==> src/rtl/lift_pkg.sv <==
// Shared lift definitions: floor encoding, door sequencer states,
// hall-call bit positions and the floor-to-call ownership map.
// Used by lift_call_panel and the lift controller.
package lift_pkg;

    typedef enum logic [1:0] {
        FLOOR_G    = 2'd0,
        FLOOR_1    = 2'd1,
        FLOOR_2    = 2'd2,
        FLOOR_NONE = 2'd3
    } floor_t;

    typedef enum logic [1:0] {
        IDLE  = 2'd0,
        OPEN  = 2'd1,
        CLOSE = 2'd2
    } door_st_t;

    localparam int CALL_G_UP = 0;
    localparam int CALL_F_UP = 1;
    localparam int CALL_F_DN = 2;
    localparam int CALL_S_DN = 3;

    // Calls served by a stop at floor f. The first floor serves both
    // directions together; between floors nothing is served.
    function automatic logic [3:0] calls_owned(input floor_t f);
        logic [3:0] m;
        m = '0;
        case (f)
            FLOOR_G: m[CALL_G_UP] = 1'b1;
            FLOOR_1: begin
                m[CALL_F_UP] = 1'b1;
                m[CALL_F_DN] = 1'b1;
            end
            FLOOR_2: m[CALL_S_DN] = 1'b1;
            default: m = '0;
        endcase
        return m;
    endfunction

endpackage

==> src/rtl/lift_door_timer.sv <==
// Door dwell down-counter.
//   clk, reset : clock, async active-high reset
//   load       : reload count to DOOR_CYCLES-1 (wins over dec)
//   dec        : decrement, holding at zero
//   zero       : terminal count reached
module lift_door_timer #(
    parameter int DOOR_CYCLES = 4,
    parameter int CNT_W       = $clog2(DOOR_CYCLES + 1)
) (
    input  logic clk,
    input  logic reset,
    input  logic load,
    input  logic dec,
    output logic zero
);

    logic [CNT_W-1:0] cnt_q;
    logic [CNT_W-1:0] cnt_d;

    always_comb begin
        cnt_d = cnt_q;
        if (load) begin
            cnt_d = CNT_W'(DOOR_CYCLES - 1);
        end else if (dec && (cnt_q != '0)) begin
            cnt_d = cnt_q - 1'b1;
        end
    end

    always_ff @(posedge clk or posedge reset) begin
        if (reset) begin
            cnt_q <= '0;
        end else begin
            cnt_q <= cnt_d;
        end
    end

    assign zero = (cnt_q == '0);

endmodule

==> src/rtl/lift_call_panel.sv <==
// Hall-call front end for the 3-floor lift controller.
// Latches hall buttons, presents calls to the controller, clears calls
// when the car stops at their floor and runs the door-open dwell.
//   clk, reset         : clock, async active-high reset
//   btn_g_up .. s_dn   : hall buttons (synchronous levels)
//   car_floor          : car position from controller (3 = between floors)
//   req_g/req_f/req_s  : call requests to controller, gated off unless IDLE
//   door_open          : door open command
//   pending            : latched calls {s_dn, f_dn, f_up, g_up}
//
// state | meaning
// IDLE  | door closed, calls presented, waiting for a call at floor_q
// OPEN  | door open, dwell counting down, same-floor press restarts dwell
// CLOSE | one closed cycle before calls are presented again
module lift_call_panel
    import lift_pkg::*;
#(
    parameter  int DOOR_CYCLES = 4,
    localparam int CNT_W       = $clog2(DOOR_CYCLES + 1)
) (
    input  logic       clk,
    input  logic       reset,
    input  logic       btn_g_up,
    input  logic       btn_f_up,
    input  logic       btn_f_dn,
    input  logic       btn_s_dn,
    input  logic [1:0] car_floor,
    output logic       req_g,
    output logic [1:0] req_f,
    output logic       req_s,
    output logic       door_open,
    output logic [3:0] pending
);

    logic [3:0] btn;
    logic [3:0] btn_q;
    logic [3:0] press;
    logic [3:0] own;
    logic [3:0] pending_q;
    logic [3:0] pending_d;
    floor_t     floor_q;
    door_st_t   state_q;
    door_st_t   state_d;
    logic       door_open_q;
    logic       door_open_d;
    logic       reopen;
    logic       tmr_load;
    logic       tmr_dec;
    logic       tmr_zero;

    assign btn    = {btn_s_dn, btn_f_dn, btn_f_up, btn_g_up};
    assign press  = btn & ~btn_q;
    assign own    = calls_owned(floor_q);
    assign reopen = |(press & own);

    always_comb begin
        state_d   = state_q;
        pending_d = pending_q | press;
        tmr_load  = 1'b0;
        tmr_dec   = 1'b0;
        case (state_q)
            IDLE: begin
                if (|(pending_q & own)) begin
                    state_d   = OPEN;
                    // Same-floor press on this edge is absorbed by the service.
                    pending_d = (pending_q | press) & ~own;
                    tmr_load  = 1'b1;
                end
            end
            OPEN: begin
                pending_d = pending_q | (press & ~own);
                if (reopen) begin
                    tmr_load = 1'b1;
                end else if (tmr_zero) begin
                    state_d = CLOSE;
                end else begin
                    tmr_dec = 1'b1;
                end
            end
            CLOSE: begin
                pending_d = pending_q | (press & ~own);
                if (reopen) begin
                    state_d  = OPEN;
                    tmr_load = 1'b1;
                end else begin
                    state_d = IDLE;
                end
            end
            default: begin
                state_d = IDLE;
            end
        endcase
        door_open_d = (state_d == OPEN);
    end

    always_ff @(posedge clk or posedge reset) begin
        if (reset) begin
            state_q     <= IDLE;
            door_open_q <= 1'b0;
            pending_q   <= '0;
            btn_q       <= '0;
            floor_q     <= FLOOR_NONE;
        end else begin
            state_q     <= state_d;
            door_open_q <= door_open_d;
            pending_q   <= pending_d;
            btn_q       <= btn;
            floor_q     <= floor_t'(car_floor);
        end
    end

    lift_door_timer #(
        .DOOR_CYCLES (DOOR_CYCLES),
        .CNT_W       (CNT_W)
    ) u_door_timer (
        .clk   (clk),
        .reset (reset),
        .load  (tmr_load),
        .dec   (tmr_dec),
        .zero  (tmr_zero)
    );

    // Requests come straight from flops; the controller never sees a call
    // while the door sequence is running.
    assign req_g     = (state_q == IDLE) & pending_q[CALL_G_UP];
    assign req_f     = (state_q == IDLE) ? {pending_q[CALL_F_UP], pending_q[CALL_F_DN]} : 2'b00;
    assign req_s     = (state_q == IDLE) & pending_q[CALL_S_DN];
    assign door_open = door_open_q;
    assign pending   = pending_q;

endmodule

==> config.mk <==
export PLATFORM = ihp-sg13g2
export DESIGN_NAME = lift_call_panel
export DESIGN_NICKNAME = d
export VERILOG_FILES = /design/src/rtl/lift_pkg.sv /design/src/rtl/lift_door_timer.sv /design/src/rtl/lift_call_panel.sv
export SDC_FILE = /design/constraint.sdc
export NUM_CORES = 1
export LEC_CHECK = 0
export ABC_AREA = 1
export BUFFER_PORTS_ARGS = -buffer_cell sg13g2_buf_2
export CORE_MARGIN = 25
export CORE_UTILIZATION = 30
export CTS_CLUSTER_DIAMETER = 150
export DETAILED_ROUTE_END_ITERATION = 7
export HOLD_SLACK_MARGIN = 0.12
export PLACE_DENSITY_LB_ADDON = 0.12
export SLEW_MARGIN = 20
export SYNTH_ARGS = -nofsm -noshare
export SYNTH_HDL_FRONTEND = slang
export SYNTH_HIERARCHICAL = 1
export SYNTH_SLANG_ARGS = --single-unit
==> constraint.sdc <==
create_clock -name clk -period 2.78 [get_ports clk]
set_input_delay 0.556 -clock clk [delete_from_list [all_inputs] [get_ports clk]]
set_output_delay 0.556 -clock clk [all_outputs]
set_load 0.05 [all_outputs]
==> impl_summary.md, run 1 <==
Run status
The flow ran to the end, and the final reports show no timing, DRC or antenna violations.

Timing
The number of max-fanout violations in the final report is 0. Setup repair after global routing left no endpoint under its margin. In the final timing run, aggregate negative setup slack is 0 ns. In this run the tightest slew margin relative to its limit is ~90%.

The portion of the clock cycle consumed by the worst path in the final layout is 51.42%. The transition time at the pin with the least slew margin is roughly 0.24 ns. The worst path in the final design needs a cycle of between 1 and 1.5 ns, including I/O delays and setup.

Setup violations remaining at the end of the flow were counted as 0. The final worst-path setup slack is 1.350 ns. The number of hold violations in the final report came to 0. The achievable clock frequency is 699.5 MHz. The clock tree skew after final layout is between 0.009 and 0.01 ns. The number of max-slew violations in the final report is 0.

Worst setup path
Of all nets on the critical path, the largest fanout is 6. The largest single stage delay on the critical path is about 0.24 ns. The setup path with the least slack is of type register to output pin. The slowest stage of the critical path belongs to the cell sg13g2_dfrbpq_1. The signal on the critical path passes through nor2_2 > inv_1 > nor2_1 > buf_2.

The worst endpoint required time is between 2 and 2.5 ns. In this run the worst setup path begins at door_open$_DFF_PP0_. STA classifies the critical path startpoint as a register. The arrival time of the worst setup path is 0.87 ns. The element type at the critical path end is an output pin. In this run the critical register-to-register path is launched from u_door_timer/cnt_q[0]$_DFFE_PP0P_.

GRT
The maximum number of pins on one net before global-route repair is 9. The first-pass GRT wire length is around 4.1 mm. The final global-route overflow total is 0.

The number of antenna violations at the first check in global routing is 0. In the global route stage, overall resource usage came out at under 10%. The via count of the first global-routing pass came to around 670.

Floorplan
The core region area is 4287 um2. The floorplan step set the die width to ~120 um. The tap cell instance count is 0. The die is between 100 and 150 um tall. During I/O placement, the number of pins put on the boundary was 17. The die covers approximately 14000 um2. The initial core utilization is between 30% and 40%. The floorplan has 17 rows.

Routing
The routed via count divided by cell count is roughly 5.2. The vias after detailed routing is between 600 and 700. The sum of routed wire length over all layers is roughly 2.5 mm. The detailed-routing iteration count for the pre-antenna-repair pass is 3. Summed over all nets, wire length on Metal3 after detailed routing comes to ~1.2 mm. The remaining number of nets flagged by the antenna check after routing is 0. The DRC violation count after routing is 0. Dividing the detail-routed wire length by the instance count gives between 20 and 25 um.

The first routing iteration left 30 violations. Signal routing reaches up to Metal4. After detailed routing, the wire length on Metal2 is between 1 and 1.5 mm. Wire segments on Metal4 add up to between 20 and 25 um in the final route.

Clock network
The CTS tree is done. The clock net in this run drives a total of 15 sinks. Clock-pin slew was measured on the worst setup and hold paths at about 0.05 ns. The longest clock path from root to sink contains 2 buffers.

The clock tree synthesis step divided the H-tree into 2 levels. Post-CTS timing repair inserted 0 buffers for setup. The latest clock arrival within the worst-skew pair is between 0.15 and 0.2 ns. The hold-fix buffer count after cts is 0. The number of buffers created by CTS is 5. The number of gates resized after CTS is 0. The tree is rooted in a sg13g2_buf_2.

Final layout
The multi-input combinational cells in the finished layout cover a total of around 470 um2. Once layout is complete, the utilization of the core stands at about 36%. The number of fill cells in the layout is approximately 300. The synthesis-to-layout area growth is 14.97%. The number of nets in the layout is 130. With fillers left out, the area of the finished cells amounts to 1560 um2. In the final layout, the share of cells above drive strength 1 is 21.49%.

The count of antenna diodes in the layout is 0. Registers take between 700 and 800 um2.

Pwr
Sequential cells account for about 50% of the total power. For this design the ratio of total power to cell area is around 500 nW/um2. The net switching share of the total power is 37.26%. The combinational cell fraction of total power is a little under two fifths. The analysis attributes to cell leakage a power of between 150 and 200 nW. The net switching component of the power is about 0.29 mW.

The fraction of power consumed by the clock network is between 10% and 20%. The cell-internal power is just under 0.5 mW. The power after layout is ~0.77 mW.

The worst ir drop on vdd is around 5.3 mV.

Logic synthesis
The cell area that synthesis handed to floorplanning was between 1000 and 1500 um2. The synthesized netlist devotes approximately a quarter of its cell area to simple gates. Multiplexer cells account for 0% of the synthesized area. The fraction of the mapped netlist area in compound gates is around 6%.

The commonest cells after synthesis are sg13g2_inv_1 (27), sg13g2_nand2_1 (21), sg13g2_dfrbpq_1 (15), sg13g2_nor2_1 (12), sg13g2_nand3_1 (7). In this run the mean area of a mapped cell was ~14 um2. The net count of the mapped netlist is 106.

In the post-synthesis netlist, the cell with the most instances is sg13g2_inv_1. The fraction of synthesized cell area in xor and xnor cells is 2.139%. The synthesis-stage register bit count is 15. Sequential elements use about 54% of the synthesized area. During synthesis, Yosys emitted a total of 4 warnings. The most used flip-flop cell after synthesis is sg13g2_dfrbpq_1. The dominant cell type by area after synthesis is sg13g2_dfrbpq_1.

The main combinational cell family by area after synthesis is simple AND/OR/NAND/NOR gates. The post-synthesis cell count is slightly below 100. The post-synthesis cell type count is 13.

Of the post-synthesis cell area, the dominant cell type holds 54.14%. By area the synthesized netlist is led by sg13g2_dfrbpq_1 (54%), sg13g2_nand2_1 (11%), sg13g2_inv_1 (11%), sg13g2_nor2_1 (6.4%), sg13g2_nand3_1 (4.7%).

Worst hold path
In this run the most critical hold path is launched from u_door_timer/cnt_q[2]$_DFFE_PP0P_. The class of the most critical hold timing path is register to register.

Placement
The total of buffers placed on input and output ports is 16. The congestion estimate from routability-driven global placement came to about 0.49. At the placement stage, the worst setup path has a slack of 1.366 ns.

Summed over all nets, the half-perimeter wirelength after detailed placement is roughly 2 mm. The post-placement cell area is approximately 1500 um2.

Flow run
Max-cap violations in this run came to 0.
==> layer usage <==
metal	track usage, %	up-vias
Metal1	-	344
Metal2	6.633	276
Metal3	4.895	6
Metal4	0	0
Metal5	0	-
==> layout by cell type (no fill, tap or decap) <==
cell type / netlist / final
sg13g2_inv_1: 27 / 28
sg13g2_nand2_1: 21 / 21
sg13g2_buf_2: 0 / 21
sg13g2_dfrbpq_1: 15 / 15
sg13g2_nor2_1: 12 / 12
sg13g2_nand3_1: 7 / 7
sg13g2_a21oi_1: 6 / 6
sg13g2_nor2_2: 2 / 2
sg13g2_xor2_1: 2 / 2
sg13g2_a21o_1: 2 / 2
sg13g2_inv_2: 1 / 1
sg13g2_nand2_2: 1 / 1
sg13g2_nor3_1: 1 / 1
sg13g2_buf_1: 0 / 1
sg13g2_nand2b_2: 1 / 1
==> state kept, by name, summed over array words and instances, names as in the netlist <==
register and count:
state_q 1, floor_q 2, door_open 1, btn_q 4, u_door_timer/cnt_q 3, pending 4
==> cell families after synthesis <==
logic type	after synthesis
compound gates	8
simple gates	45
flops	15
xor+xnor	2
buf+inv	28
==> critical path, delay by kind of cell, from the launching register on <==
kind	cells	cell delay, ns
DFF	1	0.24
buffers and inverters	2	0.26
and+or+nand+nor	2	0.20
==> power groups by stage <==
| stage | clock [mW] | combinational (mW) | sequential [mW] |
|---|---|---|---|
| 2_1_floorplan | 0 | 0.154 | 0.446 |
| 6_report | 0.0859 | 0.291 | 0.390 |
| 5_1_grt | 0.102 | 0.322 | 0.396 |
| 4_1_cts | 0.0905 | 0.295 | 0.391 |
| 3_5_place_dp | 0 | 0.293 | 0.394 |
| 3_3_place_gp | 0 | 0.288 | 0.393 |
==> stage by stage <==
| stage | hold slack (ns) | cells |
|---|---|---|
| 6_report | 0.2932 | 121 |
| 5_1_grt | 0.3155 | 121 |
| 4_1_cts | 0.2963 | 121 |
| 3_5_place_dp | 0.2824 | 115 |
| 3_3_place_gp | 0.2770 | 115 |
| 2_1_floorplan | 0.2607 | 98 |
==> path summary, 6_finish.rpt <==
path / end / slack (ns) / depth (start not counted)
worst max-delay path: req_f[0] / 1.35 / 4
worst min-delay path: u_door_timer/cnt_q[2]$_DFFE_PP0P_ / 0.29 / 2
worst max register to register: u_door_timer/cnt_q[1]$_DFFE_PP0P_ / 1.75 / 9
worst min register to register: u_door_timer/cnt_q[2]$_DFFE_PP0P_ / 0.29 / 2
max in group asynchronous: floor_q[0]$_DFF_PP1_ / 1.78 / 3
min in group asynchronous: u_door_timer/cnt_q[2]$_DFFE_PP0P_ / 0.63 / 2
==> area by class of cell <==
type                       count  share of cell area, %
sequential                    15                  47.09
clock inverter                 1                 0.3488
multi-input combinational     55                  30.00
clock buffer                   5                  2.907
inverter                      28                  9.884
timing repair buffer          17                  9.767
Note: power is estimated with default switching activity, not from simulation.
==> run 2, diff against run 1 <==
clock period = 1.3 ns   (was 2.78 ns; I/O delays follow)
==> run 2 against run 1 <==
  * Clock skew is essentially flat
  * Count of clock-buffer cells in the layout did not move
  * Final cell count stayed put
  * First-iteration DRC count decreased by 40%
  * Clock power up 110%
  * Global-route usage down 0.16 points
  * Worst setup slack got worse by 1.2 ns
  * Routed wire length shrank 7.8%
  * Non-clock buffer count unchanged
  * Die area is the same
  * Combinational power is 110% higher
  * Critical path type unchanged
  * Highest routed layer is now Metal3
==> impl_summary.md, run 2 (synthesized netlist as in run 1, its figures left out) <==
Placement
After legalization and detailed placement, the total HPWL measured between 1.5 and 2 mm. The total of buffers placed on input and output ports is 16. The minimum setup slack after placement is between 0.15 and 0.2 ns. The routability congestion estimate is roughly 0.49.

The post-placement cell area is approximately 1500 um2.

Clock network
The CTS tree is done. The clock passes through at most 2 buffers. CTS built an H-tree with a depth of 2.

The master cell of the clock root buffer is sg13g2_buf_2. CTS saw 15 sinks. The number of gates resized after CTS was 0. The clock slew seen by the registers of the worst setup and hold paths is ~0.050 ns. The number of buffers created by CTS is 5. The latest clock arrival within the worst-skew pair is 0.18 ns. The hold-fix buffer count after cts is 0. The number of buffers inserted by post-CTS setup repair is 0.

Timing
Clock skew on the completed layout was measured at between 0.009 and 0.01 ns. Setup repair after global routing left no endpoint under its margin. The number of max-slew violations in the final report came to 0. Counting I/O delays and the setup requirement, the final critical path takes 1.117 ns. Headroom to the max-slew limit came out at approximately 93%. Adding up every negative setup slack in the final design gives 0 ns. The final worst-path setup slack is about 0.18 ns. For the pin with the worst max-slew slack, the measured transition is between 0.15 and 0.2 ns. Setup violations remaining at the end of the flow were counted as 0. The number of max-fanout violations in the final report was 0. The achievable clock frequency is slightly below 900 MHz. The number of hold violations in the final report was 0. The worst path uses between 80% and 90% of the clock period.

Worst setup path
Traced cell by cell, the critical path runs through nor2_2 > inv_1 > nor2_1 > buf_2. The startpoint identified for the worst register-to-register timing path is u_door_timer/cnt_q[0]$_DFFE_PP0P_. The highest-delay cell along the critical path is sg13g2_dfrbpq_1.

The critical path in this run is classified as register to output pin. The maximum fanout encountered on the critical timing path is 6. The worst setup path is captured at an output pin. The register-to-register setup slack is ~0.28 ns. The worst endpoint required time is roughly 1.0 ns. In this design, the stage delay of the slowest critical-path cell is ~0.24 ns. The end of the worst register-to-register path is u_door_timer/cnt_q[0]$_DFFE_PP0P_. The arrival time of the worst setup path is 0.86 ns. STA classifies the critical path startpoint as a register.

The worst register-to-register path has a depth of 9.

Routing
The DRC violation count after routing is 0. The routed wirelength normalized by instance count is 18.93 um. For this block, the initial DRC count from the detailed router was 18. The detailed-routing iteration count for the pre-antenna-repair pass is 4. The routed length on Metal4 is 0 um. The detail route stage leaves a number of antenna-violating nets equal to 0. In the detailed route, the total length drawn on Metal3 is ~1.1 mm.

The routed via count divided by cell count is between 4 and 5. The vias after detailed routing is between 600 and 700. The wire length the detailed router placed on Metal2 is 1.183 mm.

The sum of routed wire length over all layers is ~2.3 mm.

GRT
Entering global routing, the biggest net connects 9 pins. The first global-routing pass estimated 3.852 mm of wire. The number of antenna violations at the first check in global routing is 0. The via count of the first global-routing pass is between 600 and 700. In the global route stage, overall resource usage came out at between 2 and 3%. The final global-route overflow total is 0.

Floorplan
For this floorplan the total number of well-tap instances is 0. The horizontal die dimension is ~120 um. The number of I/O pins is 17. The die extent in y is between 100 and 150 um.

The area of the die is 13750 um2. The number of standard-cell rows in the floorplan is 17. For this configuration, the core starts out at a cell density of 31.65%.

The core region area is about 4300 um2.

Worst hold path
The hold path depth is 1. The class of the most critical hold timing path is primary input to register. The worst hold path begins at btn_g_up.

For hold timing, the worst endpoint is btn_q[0]$_DFF_PP0_.

Final layout
From synthesis to final layout, the design area changed by 15.11%. The count of antenna diodes in the layout is 0. The most common cell after layout, fill and taps aside is sg13g2_inv_1. The number of nets in the layout is 130.

The core occupancy in the finished layout is a little over a third. The fraction of layout cells with a size suffix above 1 is between 20 and 25%. The top cell types in the final layout, fill and taps aside, are sg13g2_inv_1 (28), sg13g2_buf_2 (22), sg13g2_nand2_1 (21).

The number of fill cells in the layout is 300. The summed area of non-filler cells in the final layout is around 1600 um2.

Pwr
The worst ir drop on vdd is about 5.1 mV. The power after layout is approximately 1.6 mW. Dividing total power by cell area gives a power density of roughly 1000 nW/um2.

For this design the static power due to leakage is ~170 nW.

Flow run
The max capacitance violation total is 0.

Run status
The flow ran to the end, and the final reports show no timing, DRC or antenna violations.
run 2: cell type report:
cell class,instances,area [um2],share of cell area [%]
Inverter,28,154.2,9.872
Timing Repair Buffer,17,154.2,9.872
Clock buffer,5,45.36,2.904
Multi-Input combinational cell,55,468.1,29.97
Sequential cell,15,734.8,47.04
Clock inverter,1,5.443,0.3484
run 2: how the worst max path moves through the flow:
stage                                   endpoint  cells past startpoint                start  slack, ns
2_1_floorplan                           req_f[0]                      3  door_open$_DFF_PP0_       0.20
3_3_place_gp   u_door_timer/cnt_q[1]$_DFFE_PP0P_                      9             btn_g_up       0.24
3_5_place_dp   u_door_timer/cnt_q[0]$_DFFE_PP0P_                      9             btn_g_up       0.18
4_1_cts                                 req_f[0]                      4  door_open$_DFF_PP0_       0.15
5_1_grt                                 req_f[0]                      4  door_open$_DFF_PP0_       0.07
6_report                                req_f[0]                      4  door_open$_DFF_PP0_       0.18
run 2: layer usage:
| metal | GRT usage [%] | part of all wire [%] |
|---|---|---|
| Metal4 | 0 | 0 |
| Metal5 | 0 | 0 |
| Metal2 | 6.768 | 52 |
| Metal3 | 4.222 | 48 |
run 2: power breakdown:
| group | internal, mW | switching [mW] |
|---|---|---|
| logic | 0.179 | 0.432 |
| clock network | 0.0782 | 0.103 |
| registers | 0.772 | 0.0604 |
| total | 1.03 | 0.596 |
run 2: critical path: cells and delay by family (launching register included):
family                 cells  cell delay [ns]
buffers and inverters      2             0.25
DFF                        1             0.24
and+or+nand+nor            2             0.20
run 2: stage by stage:
stage	cells	hold WS, ns
2_1_floorplan	98	0.2607
3_3_place_gp	115	0.2772
5_1_grt	121	0.1294
6_report	121	0.1628
3_5_place_dp	115	0.2801
4_1_cts	121	0.1496
==> run 3, diff against run 2 <==
MAX_ROUTING_LAYER = Metal4   (was default)
==> run 3 against run 2 <==
  * Count of clock-buffer cells in the layout is the same
  * Power rose by 0.12%
  * First-iteration DRC count grew 5.6%
  * Highest routed layer is now Metal4
==> impl_summary.md, run 3 (synthesized netlist as in run 1, its figures left out) <==
Final layout
The multi-input logic area is between 400 and 500 um2. Excluding fillers, the count of instances in the completed layout stands at about 120. The number of antenna diodes in the final layout is 0. The footprint of the flip-flops and latches is roughly 730 um2. Leaving out fill and tap cells, the most frequent cell in the layout is sg13g2_inv_1. In the layout the commonest cells are sg13g2_inv_1 (28), sg13g2_buf_2 (22), sg13g2_nand2_1 (21). Relative to the synthesized area, the layout overhead comes to 15.11%. Cells with a size suffix above 1 make up roughly 22% of the layout. After filler insertion, the fill cell instance count of the layout stands at 300. The number of nets in the layout is between 100 and 150.

Routing
The vias after detailed routing is roughly 610. Dividing the detail-routed wire length by the instance count gives 18.99 um. Before antenna repair, the detailed router went through 3 iterations. The final layout contains routed wiring with a total length of roughly 2.3 mm. For this run, design rule violations remaining after detail routing come to 0.

The starting DRC count in detailed routing is 19. After detailed routing, the number of vias per cell comes to around 5.0. In this run the remaining antenna-violating nets after routing total 0.

Worst setup path
The worst register-to-register path begins at u_door_timer/cnt_q[0]$_DFFE_PP0P_. The worst register-to-register path has a setup slack of approximately 0.28 ns. In this run the number of cells on the critical path is 4. The category of the critical setup timing path is register to output pin. The highest-delay cell along the critical path is sg13g2_dfrbpq_1.

The element type at the critical path end is an output pin. On the worst path, the slowest cell contributes a delay of 0.24 ns. The critical path starts at door_open$_DFF_PP0_.

The maximum fanout encountered on the critical timing path is 6. The worst endpoint required time is between 1 and 1.5 ns. The signal on the critical path passes through nor2_2 > inv_1 > nor2_1 > buf_2.

The kind of launch point of the worst setup path is a register. The critical path contains buffers and inverters numbering 2 combined. Grouping stages by cell kind, the critical path spends the most delay in buffers and inverters.

The end of the worst register-to-register path is u_door_timer/cnt_q[0]$_DFFE_PP0P_. The arrival time of the worst setup path is between 0.8 and 0.9 ns. The worst-case reg-to-reg path depth is 9. The destination of the critical timing path is req_f[0].

Clock network
The number of hold buffers added after CTS was 0. The longest clock path from root to sink contains 2 buffers. Counting every sink on the clock net gives 15. In this run the clock root is driven by a sg13g2_buf_2. The number of buffers created by CTS is 5. The number of gates resized after CTS is 0.

The latest clock arrival within the worst-skew pair is 0.18 ns. The CTS H-tree depth is 2. The number of buffers inserted by post-CTS setup repair is 0. The CTS tree is done. The clock slew seen by the registers of the worst setup and hold paths is approximately 0.05 ns.

GRT
The first global-routing pass estimated roughly 3.8 mm of wire. The total routing resource utilization after global routing is 3.694%. The via count of the first global-routing pass came to about 660. Entering global routing, the biggest net connects 9 pins.

The number of antenna violations at the first check in global routing is 0. The final global-route overflow total is 0.

Floorplan
The horizontal die dimension is about 120 um. The tap cell instance count is 0. The initial core utilization is between 30% and 40%. The area of the die is 13750 um2.

Row generation in the floorplan step produced 17 rows. In this run the count of I/O pins placed on the die edge is 17. The die extent in y is between 100 and 150 um. The core region area is between 4000 and 5000 um2.

Placement
Counting tap cells, the placed design contains a total of roughly 120 instances. The detailed placement HPWL is about 1.9 mm. Input and output buffers added on the ports amount to 16. The routability congestion estimate is just over 0.6.

Timing
Setup violations remaining at the end of the flow were counted as 0. The number of max-slew violations in the final report was 0. The achievable clock frequency is about 900 MHz. The routed design could run at a clock period as short as 1.119 ns. The final-layout worst hold slack is about 0.16 ns.

Setup repair after global routing left no endpoint under its margin. The number of hold violations in the final report is 0. The summed negative setup slack over all endpoints is 0 ns.

For the final database, setup skew stands at 0.009309 ns. The tightest slew margin relative to the limit is roughly 93%. The number of max-fanout violations in the final report is 0. Of the available clock period, the critical path in the final layout requires between 80 and 90%. The transition time at the pin with the least slew margin is 0.1811 ns.

Pwr
The worst ir drop on vdd is 5.069 mV. In this run the power density over the cells is between 1000 and 1500 nW/um2. Summed over all cells, the static leakage comes to roughly 170 nW.

Worst hold path
The critical hold path startpoint is btn_g_up. The class of the most critical hold timing path is primary input to register.

Flow run
The max capacitance violation total is 0.

Run status
The flow ran to the end, and the final reports show no timing, DRC or antenna violations.
run 3: worst min-delay path by stage:
stage	to	depth (start not counted)
5_1_grt	btn_q[0]$_DFF_PP0_	1
4_1_cts	btn_q[0]$_DFF_PP0_	1
3_5_place_dp	u_door_timer/cnt_q[2]$_DFFE_PP0P_	2
2_1_floorplan	u_door_timer/cnt_q[2]$_DFFE_PP0P_	2
3_3_place_gp	u_door_timer/cnt_q[2]$_DFFE_PP0P_	2
6_report	btn_q[0]$_DFF_PP0_	1
run 3: final cells by class:
type,count,share of cell area (%)
clock buffer,5,2.904
timing repair buffer,17,9.872
clock inverter,1,0.3484
inverter,28,9.872
sequential,15,47.04
multi-input combinational,55,29.97
run 3: through the flow:
stage	power (mW)	worst slack [ns]	cell area, um2	utilization, %
5_1_grt	1.735	0.06747	1562	36.44
3_5_place_dp	1.464	0.1841	1511	35.25
4_1_cts	1.650	0.1512	1562	36.44
3_3_place_gp	1.457	0.2379	1511	35.25
6_report	1.627	0.1809	1562	36.44
2_1_floorplan	1.282	0.2012	1357	-
run 3: layer usage:
| layer | GRT usage, % | wire length [um] |
|---|---|---|
| Metal3 | 4.222 | 1106 |
| Metal2 | 6.700 | 1185 |
| Metal5 | - | 0 |
| Metal4 | 0 | 6 |
run 3: report_power, final:
part | total, mW | internal, mW | switching (mW)
Combinational | 0.614 | 0.179 | 0.435
Clock | 0.181 | 0.0782 | 0.103
Sequential | 0.832 | 0.772 | 0.0602
Total | 1.63 | 1.03 | 0.598
